<file path="src/rtl/counter_pkg.sv">
// Shared types, constants and helpers for the preset up/down counter.
//   seg7_t       : one 7-segment digit, active-low, bit0=a .. bit6=g
//   SEG_DIGIT    : segment patterns for decimal digits 0..9
//   SEG_BLANK    : all segments off
//   bcd_to_seg7  : BCD nibble to segment pattern (non-decimal codes blank)
package counter_pkg;

    typedef logic [6:0] seg7_t;

    localparam seg7_t SEG_DIGIT [0:9] = '{
        7'b1000000, 7'b1111001, 7'b0100100, 7'b0110000, 7'b0011001,
        7'b0010010, 7'b0000010, 7'b1111000, 7'b0000000, 7'b0010000
    };

    localparam seg7_t SEG_BLANK = 7'b1111111;

    function automatic seg7_t bcd_to_seg7(input logic [3:0] bcd);
        seg7_t s;
        case (bcd)
            4'd0:    s = SEG_DIGIT[0];
            4'd1:    s = SEG_DIGIT[1];
            4'd2:    s = SEG_DIGIT[2];
            4'd3:    s = SEG_DIGIT[3];
            4'd4:    s = SEG_DIGIT[4];
            4'd5:    s = SEG_DIGIT[5];
            4'd6:    s = SEG_DIGIT[6];
            4'd7:    s = SEG_DIGIT[7];
            4'd8:    s = SEG_DIGIT[8];
            4'd9:    s = SEG_DIGIT[9];
            default: s = SEG_BLANK;
        endcase
        return s;
    endfunction

endpackage

</file>
<file path="src/rtl/button_conditioner.sv">
// Raw push-button conditioning: 2-FF synchroniser, debouncer and
// rising-edge pulse generator.
//   clk        : system clock
//   rst_n      : asynchronous active-low reset
//   btn_raw_i  : raw asynchronous button level
//   pulse_o    : one-cycle pulse on each accepted press
module button_conditioner #(
    parameter int DEB_CYCLES = 4
) (
    input  logic clk,
    input  logic rst_n,
    input  logic btn_raw_i,
    output logic pulse_o
);

    localparam int CW = (DEB_CYCLES > 1) ? $clog2(DEB_CYCLES) : 1;
    localparam logic [CW-1:0] RUN_LAST = CW'(DEB_CYCLES - 1);

    logic          sync1_q, sync2_q;
    logic          db_q, db_d;
    logic          db_prev_q;
    logic [CW-1:0] run_q, run_d;

    // The level flips on the DEB_CYCLES-th consecutive mismatching cycle;
    // any matching cycle restarts the run.
    always_comb begin
        db_d  = db_q;
        run_d = '0;
        if (sync2_q != db_q) begin
            if (run_q == RUN_LAST) begin
                db_d = sync2_q;
            end else begin
                run_d = run_q + CW'(1);
            end
        end
    end

    always_ff @(posedge clk or negedge rst_n) begin
        if (!rst_n) begin
            sync1_q   <= 1'b0;
            sync2_q   <= 1'b0;
            db_q      <= 1'b0;
            db_prev_q <= 1'b0;
            run_q     <= '0;
        end else begin
            sync1_q   <= btn_raw_i;
            sync2_q   <= sync1_q;
            db_q      <= db_d;
            db_prev_q <= db_q;
            run_q     <= run_d;
        end
    end

    assign pulse_o = db_q & ~db_prev_q;

endmodule

</file>
<file path="src/rtl/preset_updown_counter.sv">
// Button-driven up/down counter with three presets, wrap/saturate
// boundary mode and a decimal 7-segment readout.
//   clk, rst_n            : system clock, asynchronous active-low reset
//   inc, dec              : raw step buttons
//   num1, num2, num3      : raw preset-load buttons
//   sat                   : 0 = wrap at boundaries, 1 = saturate
//   count                 : current value
//   lim                   : one-cycle pulse when a step hits a boundary
//   at_zero, at_max       : count == 0, count == 2^N-1
//   seg                   : DIGITS x 7 active-low segments, digit 0 lowest
module preset_updown_counter
    import counter_pkg::*;
#(
    parameter int N          = 6,
    parameter int DIGITS     = 2,
    parameter int DEB_CYCLES = 4,
    parameter int PRESET1    = 1,
    parameter int PRESET2    = 2 ** (N - 1),
    parameter int PRESET3    = 2 ** N - 1
) (
    input  logic                  clk,
    input  logic                  rst_n,
    input  logic                  inc,
    input  logic                  dec,
    input  logic                  num1,
    input  logic                  num2,
    input  logic                  num3,
    input  logic                  sat,
    output logic [N-1:0]          count,
    output logic                  lim,
    output logic                  at_zero,
    output logic                  at_max,
    output logic [DIGITS*7-1:0]   seg
);

    function automatic longint pow10(input int e);
        longint r;
        r = 1;
        for (int i = 0; i < e; i++) r = r * 10;
        return r;
    endfunction

    if (((longint'(1) << N) - 1) >= pow10(DIGITS)) begin : g_digits_check
        $error("DIGITS too small to display 2^N-1");
    end
    if (DEB_CYCLES < 1) begin : g_deb_check
        $error("DEB_CYCLES must be at least 1");
    end

    localparam logic [N-1:0] P1 = PRESET1[N-1:0];
    localparam logic [N-1:0] P2 = PRESET2[N-1:0];
    localparam logic [N-1:0] P3 = PRESET3[N-1:0];
    localparam logic [N-1:0] MAXV = '1;

    // Button order: 0=inc 1=dec 2=num1 3=num2 4=num3
    logic [4:0] btn_raw;
    logic [4:0] ev;

    assign btn_raw = {num3, num2, num1, dec, inc};

    for (genvar b = 0; b < 5; b++) begin : g_btn
        button_conditioner #(.DEB_CYCLES(DEB_CYCLES)) u_cond (
            .clk       (clk),
            .rst_n     (rst_n),
            .btn_raw_i (btn_raw[b]),
            .pulse_o   (ev[b])
        );
    end

    logic [N-1:0] count_q, count_d;
    logic         lim_q, lim_d;
    logic [N:0]   up, dn;

    // Carry/borrow comes from the extra top bit of the widened result.
    assign up = {1'b0, count_q} + {{N{1'b0}}, 1'b1};
    assign dn = {1'b0, count_q} - {{N{1'b0}}, 1'b1};

    always_comb begin
        count_d = count_q;
        lim_d   = 1'b0;
        if (ev[2]) begin
            count_d = P1;
        end else if (ev[3]) begin
            count_d = P2;
        end else if (ev[4]) begin
            count_d = P3;
        end else if (ev[0] && !ev[1]) begin
            lim_d = up[N];
            if (!(up[N] && sat)) count_d = up[N-1:0];
        end else if (ev[1] && !ev[0]) begin
            lim_d = dn[N];
            if (!(dn[N] && sat)) count_d = dn[N-1:0];
        end
    end

    always_ff @(posedge clk or negedge rst_n) begin
        if (!rst_n) begin
            count_q <= '0;
            lim_q   <= 1'b0;
        end else begin
            count_q <= count_d;
            lim_q   <= lim_d;
        end
    end

    assign count   = count_q;
    assign lim     = lim_q;
    assign at_zero = (count_q == '0);
    assign at_max  = (count_q == MAXV);

    // Double-dabble: add 3 to any BCD digit >= 5 before each shift.
    function automatic logic [4*DIGITS-1:0] bin_to_bcd(input logic [N-1:0] bin);
        logic [4*DIGITS-1:0] bcd;
        bcd = '0;
        for (int i = N - 1; i >= 0; i--) begin
            for (int d = 0; d < DIGITS; d++) begin
                if (bcd[4*d +: 4] >= 4'd5) bcd[4*d +: 4] = bcd[4*d +: 4] + 4'd3;
            end
            bcd = {bcd[4*DIGITS-2:0], bin[i]};
        end
        return bcd;
    endfunction

    logic [4*DIGITS-1:0] bcd;
    assign bcd = bin_to_bcd(count_q);

    for (genvar d = 0; d < DIGITS; d++) begin : g_seg
        assign seg[7*d +: 7] = bcd_to_seg7(bcd[4*d +: 4]);
    end

endmodule

</file>
<file path="config.mk">
export PLATFORM = ihp-sg13g2
export DESIGN_NAME = preset_updown_counter
export DESIGN_NICKNAME = d
export VERILOG_FILES = /design/src/rtl/counter_pkg.sv /design/src/rtl/button_conditioner.sv /design/src/rtl/preset_updown_counter.sv
export SDC_FILE = /design/constraint.sdc
export NUM_CORES = 1
export LEC_CHECK = 0
export BUFFER_PORTS_ARGS = -buffer_cell sg13g2_buf_2
export CORE_ASPECT_RATIO = 0.7
export CORE_UTILIZATION = 40
export CTS_CLUSTER_DIAMETER = 50
export CTS_CLUSTER_SIZE = 7
export DETAILED_ROUTE_END_ITERATION = 8
export RECOVER_POWER = 50
export REMOVE_ABC_BUFFERS = 1
export SYNTH_ARGS = -nofsm -noshare
export SYNTH_HDL_FRONTEND = slang
export SYNTH_SLANG_ARGS = --single-unit
</file>
<file path="constraint.sdc">
create_clock -name clk -period 1.21 [get_ports clk]
set_input_delay 0.0605 -clock clk [delete_from_list [all_inputs] [get_ports clk]]
set_output_delay 0.0605 -clock clk [all_outputs]
set_load 0.02 [all_outputs]
</file>
## Word level (Yosys, flattened, before mapping)

Memories as Yosys holds them, arrays and structs flattened.
Cells that the tools add are included.

| operators by class | value |
|---|---|
| add/subtract/negate cells | 10 |
| $lt $le $gt $ge | 3 |
| equal/unequal tests | 13 |
| multiplexer cells | 25 |
| bitwise logic cells | 10 |
| reductions and logical operators | 14 |

Operator list:

| cell | count |
|---|---|
| $mux W6 | 7 |
| $mux W2 | 10 |
| $mux W4 | 3 |
| $add A2 B1 Y2 const B | 5 |
| $eq A2 B2 Y1 const B | 5 |
| $ne A5 B2 Y1 const B | 2 |
| $reduce_and A2 Y1 | 5 |
| $add A4 B2 Y4 const B | 2 |
| $ge A4 B3 Y1 const B | 2 |
| $add A6 B1 Y7 const B | 1 |
| $sub A6 B1 Y7 const B | 1 |
| $eq A6 B6 Y1 const B | 1 |
| $logic_not A6 Y1 | 1 |
| $and A1 B1 Y1 | 5 |
| $mux W1 | 5 |
| $ne A1 B1 Y1 | 5 |
| $not A1 Y1 | 5 |
| $reduce_bool A5 Y1 | 1 |
| $add A3 B2 Y4 const B | 1 |
| $logic_and A1 B1 Y1 | 4 |
| $ge A3 B3 Y1 const B | 1 |
| $reduce_and A3 Y1 | 1 |
| $logic_not A1 Y1 | 2 |

| word-level totals | value |
|---|---|
| bits in registers | 37 |
| memory bits (read-only) | 224 |
| input port bits | 8 |
| output and inout bits | 23 |
| logic and storage cells | 104 |
| memories | 2 |

Memories:

| name | words | width | rd ports | clocked after Yosys merged registers in | wr ports | RTL line | text |
|---|---|---|---|---|---|---|---|
| (no name shown) | 16 | 7 | 1 | 0 | 0 | counter_pkg.sv:19 | `case (bcd)` |
| (no name shown) | 16 | 7 | 1 | 0 | 0 | counter_pkg.sv:19 |  |

## Longest topological paths before layout

Gate-level depths: netlist (run 1).

| logic depth | value |
|---|---|
| word-level depth | 9 |
| gate-level depth with buffers | 7 |
| mapped depth without buffers | 5 |

## Hierarchy

From an unflattened synthesis (run 1), not the netlist that was laid out.

| second synthesis, totals | value |
|---|---|
| cells, all modules | 265 |
| area, all modules | 4131.2 um^2 |

Modules (own cells, without submodules):

| module | times used | cells each | area an instance (um^2) | sequential area each (um^2) |
|---|---|---|---|---|
| preset_updown_counter | 1 | 200 | 2253.3 | 342.9 |
| button_conditioner | 5 | 13 | 375.6 | 293.9 |

## Worst setup path after synthesis (run 1)

Ideal clock, no wire load.

| path | value |
|---|---|
| path kind | register to output |
| start | register count_q[2], in the netlist count[2] |
| end | output seg[6] |
| data arrival time | 1.046 ns |
| required time | 1.150 ns |
| setup slack | 0.103 ns |
| cell stages (with the launch flop) | 8 |
| path buffers | 3 |
| path through | dfrbpq_1 -> buf_4 -> buf_2 -> buf_4 -> nor2_1 -> o21ai_1 -> a21oi_1 -> o21ai_1 |

| on the way | value |
|---|---|
| longest elaborated chain between the ends | 5 |
| elaborated cells on any way between the ends | 7 |
| classes of those cells | add/sub (2); order compare (2); mux (2); memory (1) |

RTL lines:

| item | RTL line | text |
|---|---|---|
| start: declaration | preset_updown_counter.sv:70 | `logic [N-1:0] count_q, count_d;` |
| start signal: assignment | preset_updown_counter.sv:101 | `count_q <= count_d;` |
| $add A4 B2 Y4 or $ge A4 B3 Y1 (tied branches) | preset_updown_counter.sv:117 | `if (bcd[4*d +: 4] >= 4'd5) bcd[4*d +: 4] = bcd[4*d +: 4] + 4'd3;` |
| $mux W4 (*) | preset_updown_counter.sv:117 |  |
| $add A4 B2 Y4 or $ge A4 B3 Y1 (tied branches) | preset_updown_counter.sv:117 |  |
| $mux W4 (*) | preset_updown_counter.sv:117 |  |
| $mem_v2 Z16 W7 (*) | -- |  |
| end: declaration | preset_updown_counter.sv:33 | `output logic [DIGITS*7-1:0] seg` |

Every way passes the cells marked *; elsewhere a longest branch is shown, timed or not.

## Final worst setup path (run 1)

| path | value |
|---|---|
| start | register count_q[0], in the netlist count[0] |
| end | output seg[5] |

| on the way | value |
|---|---|
| longest elaborated chain between the ends | 1 |

RTL lines:

| item |
|---|
| $mem_v2 Z16 W7 |

No other way between the ends.

==> results.md, run 1 <==
- The highest cell delay on the worst timing path is 0.21 ns.
- The max-fanout violation count is 0.
- After detailed routing, the Metal4 layer carries 330 µm of wire.
- The worst relative slew slack is 90.0%.
- For this run, the number of Yosys warnings is 1.
- The endpoint arrival time on the critical path is 1.22 ns.
- The horizontal die dimension is 157 µm.
- The first TritonRoute pass finished after 4 iterations.
- The standard-cell row count is 22.
- After detailed routing, the average wire length per cell comes to 25.1 µm.
- The number of antenna cells inserted is 0.
- The signal on the critical path passes through buf_4 -> buf_8 -> buf_2 -> nand2_1 -> nand3_1 -> a21o_1 -> and3_1 -> buf_2.
- The sum of routed wire length over all layers is 9200 µm.
- The tightest hold path in the finished design has a slack of 0.122 ns.
- The slowest stage cell on the critical path is sg13g2_dfrbpq_2.
- In the global route stage, overall resource usage came out at 6.72%.
- The layout filler cell count is 562.
- The worst-case clock buffer depth is 2.
- The final weighted congestion of routability-driven global placement is 0.474.
- Setup repair after global routing could not meet its margin everywhere.
- The smallest clock period supported by the final layout is computed as 1.28 ns.
- The count of buffer and inverter cells on the critical path is 4.
- The sort of element at the start of the critical path is a flop.
- The worst-case IR drop observed on VDD is 0.0108 V.
- Clock-pin slew was measured on the worst setup and hold paths at 0.04 ns.
- The die extent in y is 120 µm.
- The flow ran to the end, but the final reports show violations.
- The area of the die is 18900 µm².
- The most numerous cell type found on the critical path is sg13g2_buf_2.
- In the final layout, the multi-input gates occupy 2220 µm².
- The worst setup path is of the flop to output port kind.
- The detail route stage leaves a number of antenna-violating nets equal to 0.
- The static leakage is 333 nW.
- For this run, the top clock speed supported by timing is 0.782 GHz.
- The slew at the pin closest to its max-slew limit is 0.250 ns.
- The via count of the first global-routing pass came to 2333.
- The family with the most delay on the worst path is buffers and inverters.
- Summing all flip-flop and latch instances after layout gives 1820 µm².
- In this run the worst path has a maximum fanout of 7.
- The completed layout was analyzed and its total power is 0.00634 W.
- The power density of the placed cells is 1180 nW/µm².
- The distinct cell type count after synthesis is 33.
- The initial antenna violation count is 0.
- Across the run, the number of max-cap violations was 0.
- Dividing the final minimum period by the clock period gives 106%.
- The smallest setup slack after layout is -0.0691 ns.
- Entering global routing, the biggest net connects 9 pins.
- In the final routing, the length of wire on Metal2 measures 4530 µm.
- The share of synthesized area occupied by flip-flops and latches is 43.6%.
- The initial utilization of the core area, before any placement, comes to 41.2%.
- The area of the placeable core is 10100 µm².
- The final reports fail on setup timing.
- The data required time of the worst path is 1.15 ns.
- Detailed placement finished with a half-perimeter wire length of 6590 µm.
- Cells with a size suffix above 1 make up 27.9% of the layout.
- The final-report setup violation count is 8.
- The area growth from synthesis to layout is 28.8%.
- The sum of overflow across all layers after global routing is 0.
- The first global-routing pass estimated 14300 µm of wire.
- The maximum clock skew at final layout is 0.00398 ns.
- The total via count in the routed design is 2300.
- The master cell of the clock root buffer is sg13g2_buf_4.
- In the final timing run, aggregate negative setup slack is -0.322 ns.
- In this run, synthesis produced a sequential element count of 37.
- For this floorplan the total number of well-tap instances is 0.
- The detailed router finished its first iteration with 179 violations.
- The number of H-tree levels is 3.
- Averaged over all synthesized cells, the footprint is 15.7 µm².
- The min-delay analysis places its worst path in the category primary input to async pin.
- The number of buffer cells added on primary ports is 30.
- The number of placed instances with taps included is 326.
- The post-detailed-route DRC marker count is 0.
- STA classifies the critical path endpoint as an output port.
- For this run, the post-layout net count is 373.
- TritonCTS built the clock tree.
- The instance count of the mapped netlist is 265.
- The count of final hold-check violations is 0.
- The final-report max-slew violation count came to 0.
- The finished layout holds 366 standard cells, fillers aside.
- During I/O placement, the number of pins put on the boundary was 31.
- After detailed routing, the number of vias per cell comes to 6.28.
- The number of buffers added by the clock tree synthesis step is 9.
- CTS saw 37 sinks.
- After synthesis the cells add up to 4160 µm².
- The utilization after layout is 53.1%.
- Clock latency on the worst-skew pair, taken at its later pin, is 0.22 ns.
- The routed design uses 4340 µm of Metal3 wire.
power by group:
group | total [W] | switching, W | internal (W)
logic | 0.00337 | 0.00180 | 0.00157
clock network | 0.000550 | 0.000271 | 0.000279
registers | 0.00242 | 0.000210 | 0.00221
what timing repair did:
| item | CTS | global route |
|---|---|---|
| setup endpoints to repair | 13 | 17 |
| resized for setup | 40 | 22 |
| endpoints found under the hold margin | 5 | 0 |
| hold buffers | 5 | 0 |
| setup buffers | 17 | 7 |
| gates cloned | 0 | 0 |
| pin swaps | 22 | 18 |
per-stage QoR:
stage	setup WS [ns]	area, µm²
after floorplan	-0.0696	3960
after global placement	0.0374	4650
after detailed placement	0.0233	4650
after CTS	-0.0456	5180
after global routing	-0.141	5360
final	-0.0691	5360
per-layer routing:
metal   global-route usage (%)  up-vias  part of all wire [%]
Metal5                       0        -                     0
Metal4                       0        0                   3.6
Metal3                    11.9       70                    47
Metal2                    15.3     1067                    49
Metal1                       -     1163                     -
layout make-up:
cell class | instances | area share [%]
Clock buffer | 9 | 2.44
Clock inverter | 3 | 0.305
Inverter | 6 | 0.779
Multi-Input combinational cell | 203 | 41.3
Sequential cell | 37 | 34.0
Timing Repair Buffer | 108 | 21.1
worst register-to-register path, delay by kind of cell, from the launching register on:
family / cells / stage delay [ns]
AOI/OAI and AO/OA: 3 / 0.35
buffers and inverters: 3 / 0.29
and+or+nand+nor: 2 / 0.24
DFF: 1 / 0.23
placed cells by master (no fill, tap or decap), types with 6 or more instances in the layout:
cell type and count:
sg13g2_a21oi_1 9, sg13g2_a221oi_1 6, sg13g2_and4_1 8, sg13g2_buf_1 46, sg13g2_buf_2 43, sg13g2_buf_4 12
sg13g2_buf_8 10, sg13g2_dfrbpq_1 31, sg13g2_dfrbpq_2 6, sg13g2_inv_1 6, sg13g2_mux2_1 7, sg13g2_nand2_1 16
sg13g2_nand2b_1 8, sg13g2_nand3_1 14, sg13g2_nand4_1 6, sg13g2_nor2_1 23, sg13g2_nor2b_1 7, sg13g2_nor3_1 6
sg13g2_nor3_2 7, sg13g2_o21ai_1 24, sg13g2_or2_1 6, sg13g2_xnor2_1 13
path summary, 6_finish.rpt:
check / slack (ns) / from / endpoint / depth (start not counted)
max: -0.07 / count[0]$_DFFE_PN0P_ / seg[5] / 8
min: 0.12 / rst_n / g_btn[2].u_cond.run_q[0]$_DFF_PN0_ / 1
max reg2reg: -0.02 / count[5]$_DFFE_PN0P_ / count[0]$_DFFE_PN0P_ / 8
min reg2reg: 0.20 / g_btn[4].u_cond.sync1_q$_DFF_PN0_ / g_btn[4].u_cond.sync2_q$_DFF_PN0_ / 0
max in group asynchronous: 0.71 / rst_n / g_btn[1].u_cond.db_q$_DFFE_PN0P_ / 3
min in group clk: 0.20 / g_btn[4].u_cond.sync1_q$_DFF_PN0_ / g_btn[4].u_cond.sync2_q$_DFF_PN0_ / 0
kinds of logic after synthesis:
| group | after synthesis | share of synthesized area (%) |
|---|---|---|
| xor+xnor | 15 | 5.23 |
| simple gates | 132 | 29.8 |
| compound gates | 48 | 11.7 |
| flops | 37 | 43.6 |
| buf+inv | 25 | 5.71 |
| mux | 8 | 3.97 |
synthesized netlist by cell type (all sizes together):
library cell	count	area, µm²
nand2b	10	96.2
mux2	7	127
nand4	6	65.3
xnor2	13	189
nor4	5	65.3
nor3	13	132
a21o	3	38.1
nor2b	10	90.7
nor2	26	192
or2	7	63.5
a21oi	10	90.7
or3	1	12.7
nand3	14	127
and3	4	50.8
buf	19	205
dfrbpq	37	1810
o21ai	24	218
a221oi	6	87.1
and4	8	116
mux4	1	38.1
a22oi	5	54.2
xor2	2	29.0
and2	7	63.5
nand3b	2	25.4
inv	6	32.7
nand2	19	138
flip-flops by register name (all words and copies together), names as in the netlist:
register	flops
count	6
g_btn.u_cond.db_q	5
g_btn.u_cond.sync1_q	5
lim	1
g_btn.u_cond.sync2_q	5
g_btn.u_cond.run_q	10
g_btn.u_cond.db_prev_q	5
No activity file was read; power rests on OpenSTA's default activity.
==> run 2: changes to the inputs <==
--- a/config.mk
+++ b/config.mk
@@ -13,6 +13,8 @@
 export DETAILED_ROUTE_END_ITERATION = 8
 export RECOVER_POWER = 50
 export REMOVE_ABC_BUFFERS = 1
+export SLEW_MARGIN = 20
 export SYNTH_ARGS = -nofsm -noshare
 export SYNTH_HDL_FRONTEND = slang
+export SYNTH_HIERARCHICAL = 1
 export SYNTH_SLANG_ARGS = --single-unit
==> results.md, run 2 <==
- The run finished, with violations left.
- The final reports fail on setup timing.
- Once layout is done, the placed cells without fillers occupy 5720 µm².
- Detailed placement finished with a half-perimeter wire length of 6790 µm.
- The library cells used most frequently in the layout, excluding fill and tap cells, are 63 x sg13g2_buf_1, 46 x sg13g2_buf_2, 31 x sg13g2_dfrbpq_1.
- sg13g2_dfrbpq_1 takes more of the synthesized area than any other cell.
- The commonest cells after synthesis are 37 x sg13g2_dfrbpq_1, 25 x sg13g2_nor2_1, 18 x sg13g2_a21oi_1, 18 x sg13g2_o21ai_1.
- The family with the most delay on the worst path is buffers and inverters.
- After detailed routing, the number of vias per cell comes to 5.98.
- In the global route stage, Metal4 resource usage came out at 0%.
- The critical path class is flop to output port.
- The maximum clock skew at final layout is 0.00511 ns.
- The highest cell delay on the worst timing path is 0.21 ns.
- The clock latency at the later pin of the worst-skew pair is 0.22 ns.
- Clock-pin slew was measured on the worst setup and hold paths at 0.04 ns.
- The congestion estimate from routability-driven global placement came to 0.474.
- The class of the most critical hold timing path is primary input to async pin.
- The register with the most flip-flops in the layout has 10 of them.
- The area of the die is 18800 µm².
- The max-fanout violation count is 0.
- The total length of routed Metal4 wires is 307 µm.
- Metal2 is the most crowded layer.
- The post-route netlist has 28.8% of its cells at a drive strength greater than 1.
- The worst-case clock buffer depth is 2.
- The number of clock sinks seen by CTS is 37.
- STA classifies the critical path startpoint as a flop.
- The area added between synthesis and finish is 38.5%.
- The overall fraction of global-route tracks in use is 6.92%.
- The maximum clock frequency is 0.721 GHz.
- Prior to clock tree synthesis, the placed netlist has a worst setup slack of -0.0486 ns.
- In this run the static leakage power is 314 nW.
- In this run the worst path has a maximum fanout of 6.
- The smallest setup slack after layout is -0.177 ns.
- The worst ir drop on vdd is 0.0109 V.
- The root buffer cell chosen for the clock tree is sg13g2_buf_4.
- In the post-synthesis netlist, the biggest area contributors are sg13g2_dfrbpq_1 44%, sg13g2_xnor2_1 5.6%, sg13g2_mux2_1 4.4%.
- The initial utilization of the core area, before any placement, comes to 41.1%.
- The most frequent cell after synthesis is sg13g2_dfrbpq_1.
- In the finished design, the share of the clock period the worst path needs comes to 115%.
- The shortest clock period the worst path allows after layout is 1.39 ns.
- The count of antenna-violating nets left after detailed routing is 0.
- The total via count in the routed design is 2349.
- The worst hold margin is 0.146 ns.
- The post-detailed-route DRC marker count is 0.
- During tapcell insertion the tool placed 0 well taps.
- The number of cells on the worst reg-to-reg path is 9.
- Together, buffers and inverters on the worst path number 4.
- The number of nets in the layout is 400.
- The routed length per instance is 24.3 µm.
- On the critical path, the stage with the largest delay is an instance of sg13g2_dfrbpq_2.
- STA classifies the critical path endpoint as an output port.
- The count of final hold-check violations is 0.
- The netlist uses 32 different library cells.
- The final layout contains routed wiring with a total length of 9560 µm.
- The final-report max-slew violation count is 0.
- The most used flip-flop cell after synthesis is sg13g2_dfrbpq_1.
- The worst relative slew slack is 90.0%.
- The cell seen most often among critical-path stages is sg13g2_o21ai_1.
- The share of synthesized area occupied by flip-flops and latches is 43.9%.
- The H-tree was split into 3 levels.
- The worst register-to-register path begins at count[0]$_DFFE_PN0P_.
- The register with the most flip-flops in the final layout is g_btn.u_cond/run_q.
- Each instance of the synthesized netlist takes up on average 15.6 µm².
- For the pin with the worst max-slew slack, the measured transition is 0.252 ns.
- Counting every instance in the synthesized netlist gives 265.
- Setup violations remaining at the end of the flow were counted as 13.
- The standard-cell row count is 22.
- The setup check on the worst reg-to-reg path leaves a slack of -0.11 ns.
- The initial antenna violation count was 0.
- The post-synth design cell area is 4130 µm².
- The first global-routing pass estimated 14900 µm of wire.
- Entering global routing, the biggest net connects 9 pins.
- The data required time of the worst path is 1.15 ns.
- For this run, the number of Yosys warnings is 8.
- Input and output buffers added on the ports amount to 30.
- The number of antenna diodes in the final layout is 0.
- The tool flagged a number of max-cap violations equal to 0.
- Synthesis inferred 37 register bits.
- STA puts the critical path data arrival time at 1.33 ns.
- Walking the worst path, the cells encountered are buf_8 -> buf_16 -> buf_1 -> or3_1 -> o21ai_1 -> and2_1 -> o21ai_1 -> nand4_1 -> buf_2.
- Leaving out fill and tap cells, the most frequent cell in the layout is sg13g2_buf_1.
- The horizontal die dimension is 156 µm.
- The total I/O pin count is 31.
- The die is 120 µm tall.
- The endpoint of the worst-slack reg-to-reg timing path is count[0]$_DFFE_PN0P_.
- The layout filler cell count is 550.
- The via count of the first global-routing pass is 2416.
- The amount of wire on Metal3 after detailed routing is 4520 µm.
- The instance area at placement is 4820 µm².
- For this run, global-route usage on Metal3 was measured as 12.0%.
- The first detailed-routing pass took 5 iterations.
- The iteration-0 DRC count of the detailed router is 144.
- The total routed wire length on the Metal2 layer is 4740 µm.
- The fraction of post-synthesis cell area in the top cell type by area is 43.9%.
- The sum of overflow across all layers after global routing is 0.
- The clock tree from TritonCTS is built.
- The core region is 10100 µm².
- The power density of the placed cells is 1240 nW/µm².
- The fraction of Metal2 tracks used by global routing is 16.1%.
- Setup repair after global routing could not meet its margin everywhere.
- The number of buffers added by the clock tree synthesis step is 9.
[run 2: changes by cell type after synthesis, sizes merged, moves of 3 or more]
cell	before	now
and3	4	1
nand3	14	9
and4	8	2
o21ai	24	18
xnor2	13	16
a21oi	10	18
or4	0	3
mux2	7	10
[run 2: worst max-delay path by stage]
| stage | startpoint | endpoint | depth (start not counted) |
|---|---|---|---|
| 2_1_floorplan | count[5]$_DFFE_PN0P_ | count[5]$_DFFE_PN0P_ | 5 |
| 3_3_place_gp | count[1]$_DFFE_PN0P_ | seg[3] | 8 |
| 3_5_place_dp | count[2]$_DFFE_PN0P_ | seg[3] | 9 |
| 4_1_cts | count[1]$_DFFE_PN0P_ | seg[0] | 8 |
| 5_1_grt | count[5]$_DFFE_PN0P_ | seg[3] | 8 |
| 6_report | count[1]$_DFFE_PN0P_ | seg[3] | 9 |
[run 2: what timing repair did]
action,CTS,global route
setup buffers,22,6
endpoints found under the setup margin,16,22
gates resized for setup,49,33
hold buffers,5,0
endpoints found under the hold margin,5,0
pin swaps,22,17
[run 2: kinds of logic (layout without fill, tap and decap cells)]
logic type / Yosys count / in the layout / share of synthesized area (%)
AO/OA/AOI/OAI: 48 / 48 / 11.7
flip-flops: 37 / 37 / 43.9
buffers and inverters: 26 / 154 / 5.23
XOR/XNOR: 18 / 18 / 6.32
multiplexers: 10 / 10 / 4.39
AND/OR/NAND/NOR: 126 / 126 / 28.5
[run 2: cell type report]
class	instances	area, µm²	share of cell area (%)
clock inverters	3	16.3	0.285
inverters	8	50.8	0.888
repair buffers	134	1480	25.8
flip-flops and latches	37	1820	31.9
multi-input cells	202	2220	38.9
clock buffers	9	131	2.28
[run 2: through the flow]
step,instances,total power [W],setup TNS [ns],util (%)
after global routing,393,0.00749,-2.65,56.9
final,393,0.00707,-1.25,56.9
after detailed placement,348,0.00552,-0.0538,47.9
after floorplan,247,0.00429,-1.30,-
after CTS,387,0.00664,-0.740,54.5
after global placement,348,0.00549,-0.0406,47.9
[run 2: power by group]
group / total, W / switching [W] / internal (W)
Clock: 0.000541 / 0.000261 / 0.000279
Sequential: 0.00240 / 0.000186 / 0.00222
Combinational: 0.00413 / 0.00208 / 0.00205
[run 2: per-layer routing]
layer | share of wire (%) | up-vias
Metal1 | - | 1208
Metal2 | 50 | 1080
Metal3 | 47 | 61
Metal4 | 3.2 | 0
Metal5 | 0 | -
==> run 3: changes to the inputs <==
--- a/config.mk
+++ b/config.mk
@@ -7,11 +7,12 @@
 export LEC_CHECK = 0
 export BUFFER_PORTS_ARGS = -buffer_cell sg13g2_buf_2
 export CORE_ASPECT_RATIO = 0.7
+export CORE_MARGIN = 25
 export CORE_UTILIZATION = 40
 export CTS_CLUSTER_DIAMETER = 50
 export CTS_CLUSTER_SIZE = 7
 export DETAILED_ROUTE_END_ITERATION = 8
-export RECOVER_POWER = 50
+export RECOVER_POWER = 100
 export REMOVE_ABC_BUFFERS = 1
 export SLEW_MARGIN = 20
 export SYNTH_ARGS = -nofsm -noshare
==> results.md, run 3 (synthesized netlist as in run 2, its figures left out) <==
- The number of buffers added by the clock tree synthesis step is 9.
- The estimated wirelength of the detail-placed design is 6930 µm.
- The number of H-tree levels is 3.
- Summing all non-filler instances in the final layout gives an area of 5730 µm².
- The register with the most flip-flops in the layout has 10 of them.
- The routed length per instance is 25.9 µm.
- The clock latency at the later pin of the worst-skew pair is 0.22 ns.
- The ratio of final minimum period to clock period is 116%.
- The power density of the placed cells is 1240 nW/µm².
- The register bank with the most flops is g_btn.u_cond/run_q.
- The horizontal die dimension is 171 µm.
- The flow inserted 0 tap cells.
- The slew at the pin closest to its max-slew limit is 0.257 ns.
- The die covers 23200 µm².
- On the critical path the largest part of the delay comes from compound AO/OA/AOI/OAI gates.
- The area of the placeable core is 10100 µm².
- The run finished, with violations left.
- The via-per-instance ratio is 6.06.
- The maximum clock skew at final layout is 0.00289 ns.
- The count of antenna-violating nets left after detailed routing is 0.
- For this design the static power due to leakage is 313 nW.
- The root buffer cell chosen for the clock tree is sg13g2_buf_4.
- The initial antenna violation count is 0.
- The floorplan has 22 rows.
- Clock-pin slew was measured on the worst setup and hold paths at 0.04 ns.
- The layout filler cell count is 548.
- The via count of the first global-routing pass is 2418.
- Of all nets on the critical path, the largest fanout is 8.
- The top cell types in the final layout, fill and taps aside, are 74 x sg13g2_buf_1, 37 x sg13g2_buf_2, 31 x sg13g2_dfrbpq_1.
- The first-pass GRT wire length is 15400 µm.
- In this run the tool buffered the top-level ports with 30 buffer cells.
- The critical path capture point type is an output port.
- The smallest setup slack after layout is -0.199 ns.
- Summed over all failing endpoints, the final setup total negative slack is -1.55 ns.
- The critical path goes through buf_8 -> buf_16 -> xnor2_1 -> o21ai_1 -> a22oi_1 -> a21oi_1 -> or2_1 -> buf_8.
- The library cell used most frequently in the layout, excluding fill and tap cells, is sg13g2_buf_1.
- The data required time of the worst path is 1.15 ns.
- Across the run, the number of max-cap violations was 0.
- The critical path is of the flop to output port type.
- In this run the worst hold path is classified as primary input to async pin.
- The slowest stage of the critical path belongs to the cell sg13g2_dfrbpq_2.
- The total I/O pin count is 31.
- The count of buffer and inverter cells on the critical path is 3.
- The final layout contains 402 nets.
- The shortest clock period the worst path allows after layout is 1.41 ns.
- The worst relative slew slack is 89.8%.
- Relative to the synthesized area, the layout overhead comes to 38.6%.
- The worst ir drop on vdd is 0.0137 V.
- The number of clock sinks seen by CTS is 37.
- Detailed routing inserted a total of 2395 vias.
- Setup repair after global routing could not meet its margin everywhere.
- The endpoint arrival time on the critical path is 1.35 ns.
- On the worst path, the slowest cell contributes a delay of 0.21 ns.
- In this run the number of cells on the critical path is 8.
- The sum of overflow across all layers after global routing is 0.
- The max-fanout violation count is 0.
- The worst-case clock buffer depth is 2.
- Once the floorplan was initialized, standard cells occupied 41.1% of the core.
- The count of final hold-check violations came to 0.
- For this run, the share of the core covered by cells in the final layout is 56.9%.
- Entering global routing, the biggest net connects 9 pins.
- For this run, design rule violations remaining after detail routing come to 0.
- The floorplan step set the die height to 135 µm.
- The first-pass iteration count of the detailed router is 4.
- The share of cells above drive strength 1 is 24.8%.
- The iteration-0 DRC count of the detailed router is 222.
- The cell seen most often among critical-path stages is sg13g2_buf_8.
- The repair_antennas step left the layout with diodes totalling 0.
- The maximum clock frequency is 0.710 GHz.
- The sort of element at the start of the critical path is a flop.
- Once placement finished, the instance area stood at 4750 µm².
- The sum of routed wire length over all layers is 10200 µm.
- For this run, the total global-route usage over all layers was measured as 5.80%.
- The final-report setup violation count is 14.
- TritonCTS built the clock tree.
- At the end of routability-driven placement, the weighted congestion stood at 0.514.
- The checks that failed: setup timing.
- The logic depth of the worst register-to-register path is 8.
- The final-report max-slew violation count is 0.
## run 3: cell count changes in the layout (fill, tap and decap cells not counted), sizes merged
cell  previous run  this run
buf            138       140
## run 3: repair_timing
item | 4_1_cts | 5_1_grt
gates resized for setup | 50 | 31
setup endpoints to repair | 15 | 22
setup buffers | 19 | 20
hold endpoints to repair | 5 | 0
pin swaps | 24 | 32
hold buffers | 5 | 0
## run 3: stage by stage
step                      hold slack, ns  instances  setup WS, ns  power [W]
after global routing               0.139        395        -0.321    0.00756
final                              0.136        395        -0.199    0.00712
after floorplan                   0.0927        247        -0.232    0.00429
after global placement             0.152        342       -0.0493    0.00543
after detailed placement           0.152        342       -0.0292    0.00546
after CTS                         0.0604        377        -0.120    0.00658
## run 3: layout make-up
class                   count  area [µm²]  share of cell area (%)
flip-flops and latches     37        1820                    31.8
multi-input cells         202        2220                    38.8
inverters                   8        49.0                   0.855
clock inverters             3        16.3                   0.285
repair buffers            136        1490                    25.9
clock buffers               9         131                    2.28
## run 3: worst reg2reg max path, stage delays in order (launching register included)
cell	delay, ns
sg13g2_dfrbpq_2	0.21
sg13g2_buf_1	0.07
sg13g2_buf_2	0.07
sg13g2_or4_1	0.25
sg13g2_nor4_2	0.16
sg13g2_or3_1	0.18
sg13g2_buf_1	0.10
sg13g2_mux2_1	0.15
sg13g2_and2_1	0.07
## run 3: report_power, final
group          internal (W)  switching [W]  total (W)
clock network      0.000279       0.000260   0.000539
registers           0.00222       0.000181    0.00240
logic               0.00205        0.00213    0.00418
total               0.00454        0.00257    0.00712
## run 3: path summary, 6_finish.rpt
path / start / end / slack (ns)
hold / removal: rst_n / g_btn[3].u_cond/run_q[0]$_DFF_PN0_ / 0.14
setup / recovery: count[1]$_DFFE_PN0P_ / seg[0] / -0.20
setup reg to reg: count[1]$_DFFE_PN0P_ / count[3]$_DFFE_PN0P_ / -0.16
max in group asynchronous: rst_n / g_btn[2].u_cond/run_q[0]$_DFF_PN0_ / 0.77
hold reg to reg: g_btn[1].u_cond/sync1_q$_DFF_PN0_ / g_btn[1].u_cond/sync2_q$_DFF_PN0_ / 0.20
min in group clk: g_btn[1].u_cond/sync1_q$_DFF_PN0_ / g_btn[1].u_cond/sync2_q$_DFF_PN0_ / 0.20
## run 3: layer usage
metal	share of wire, %	GRT usage (%)	vias up	wire length (µm)
Metal1	-	-	1216	-
Metal2	50	13.3	1089	5070
Metal3	46	10.1	85	4680
Metal4	4.4	0.199	5	450
Metal5	0.31	0	-	32
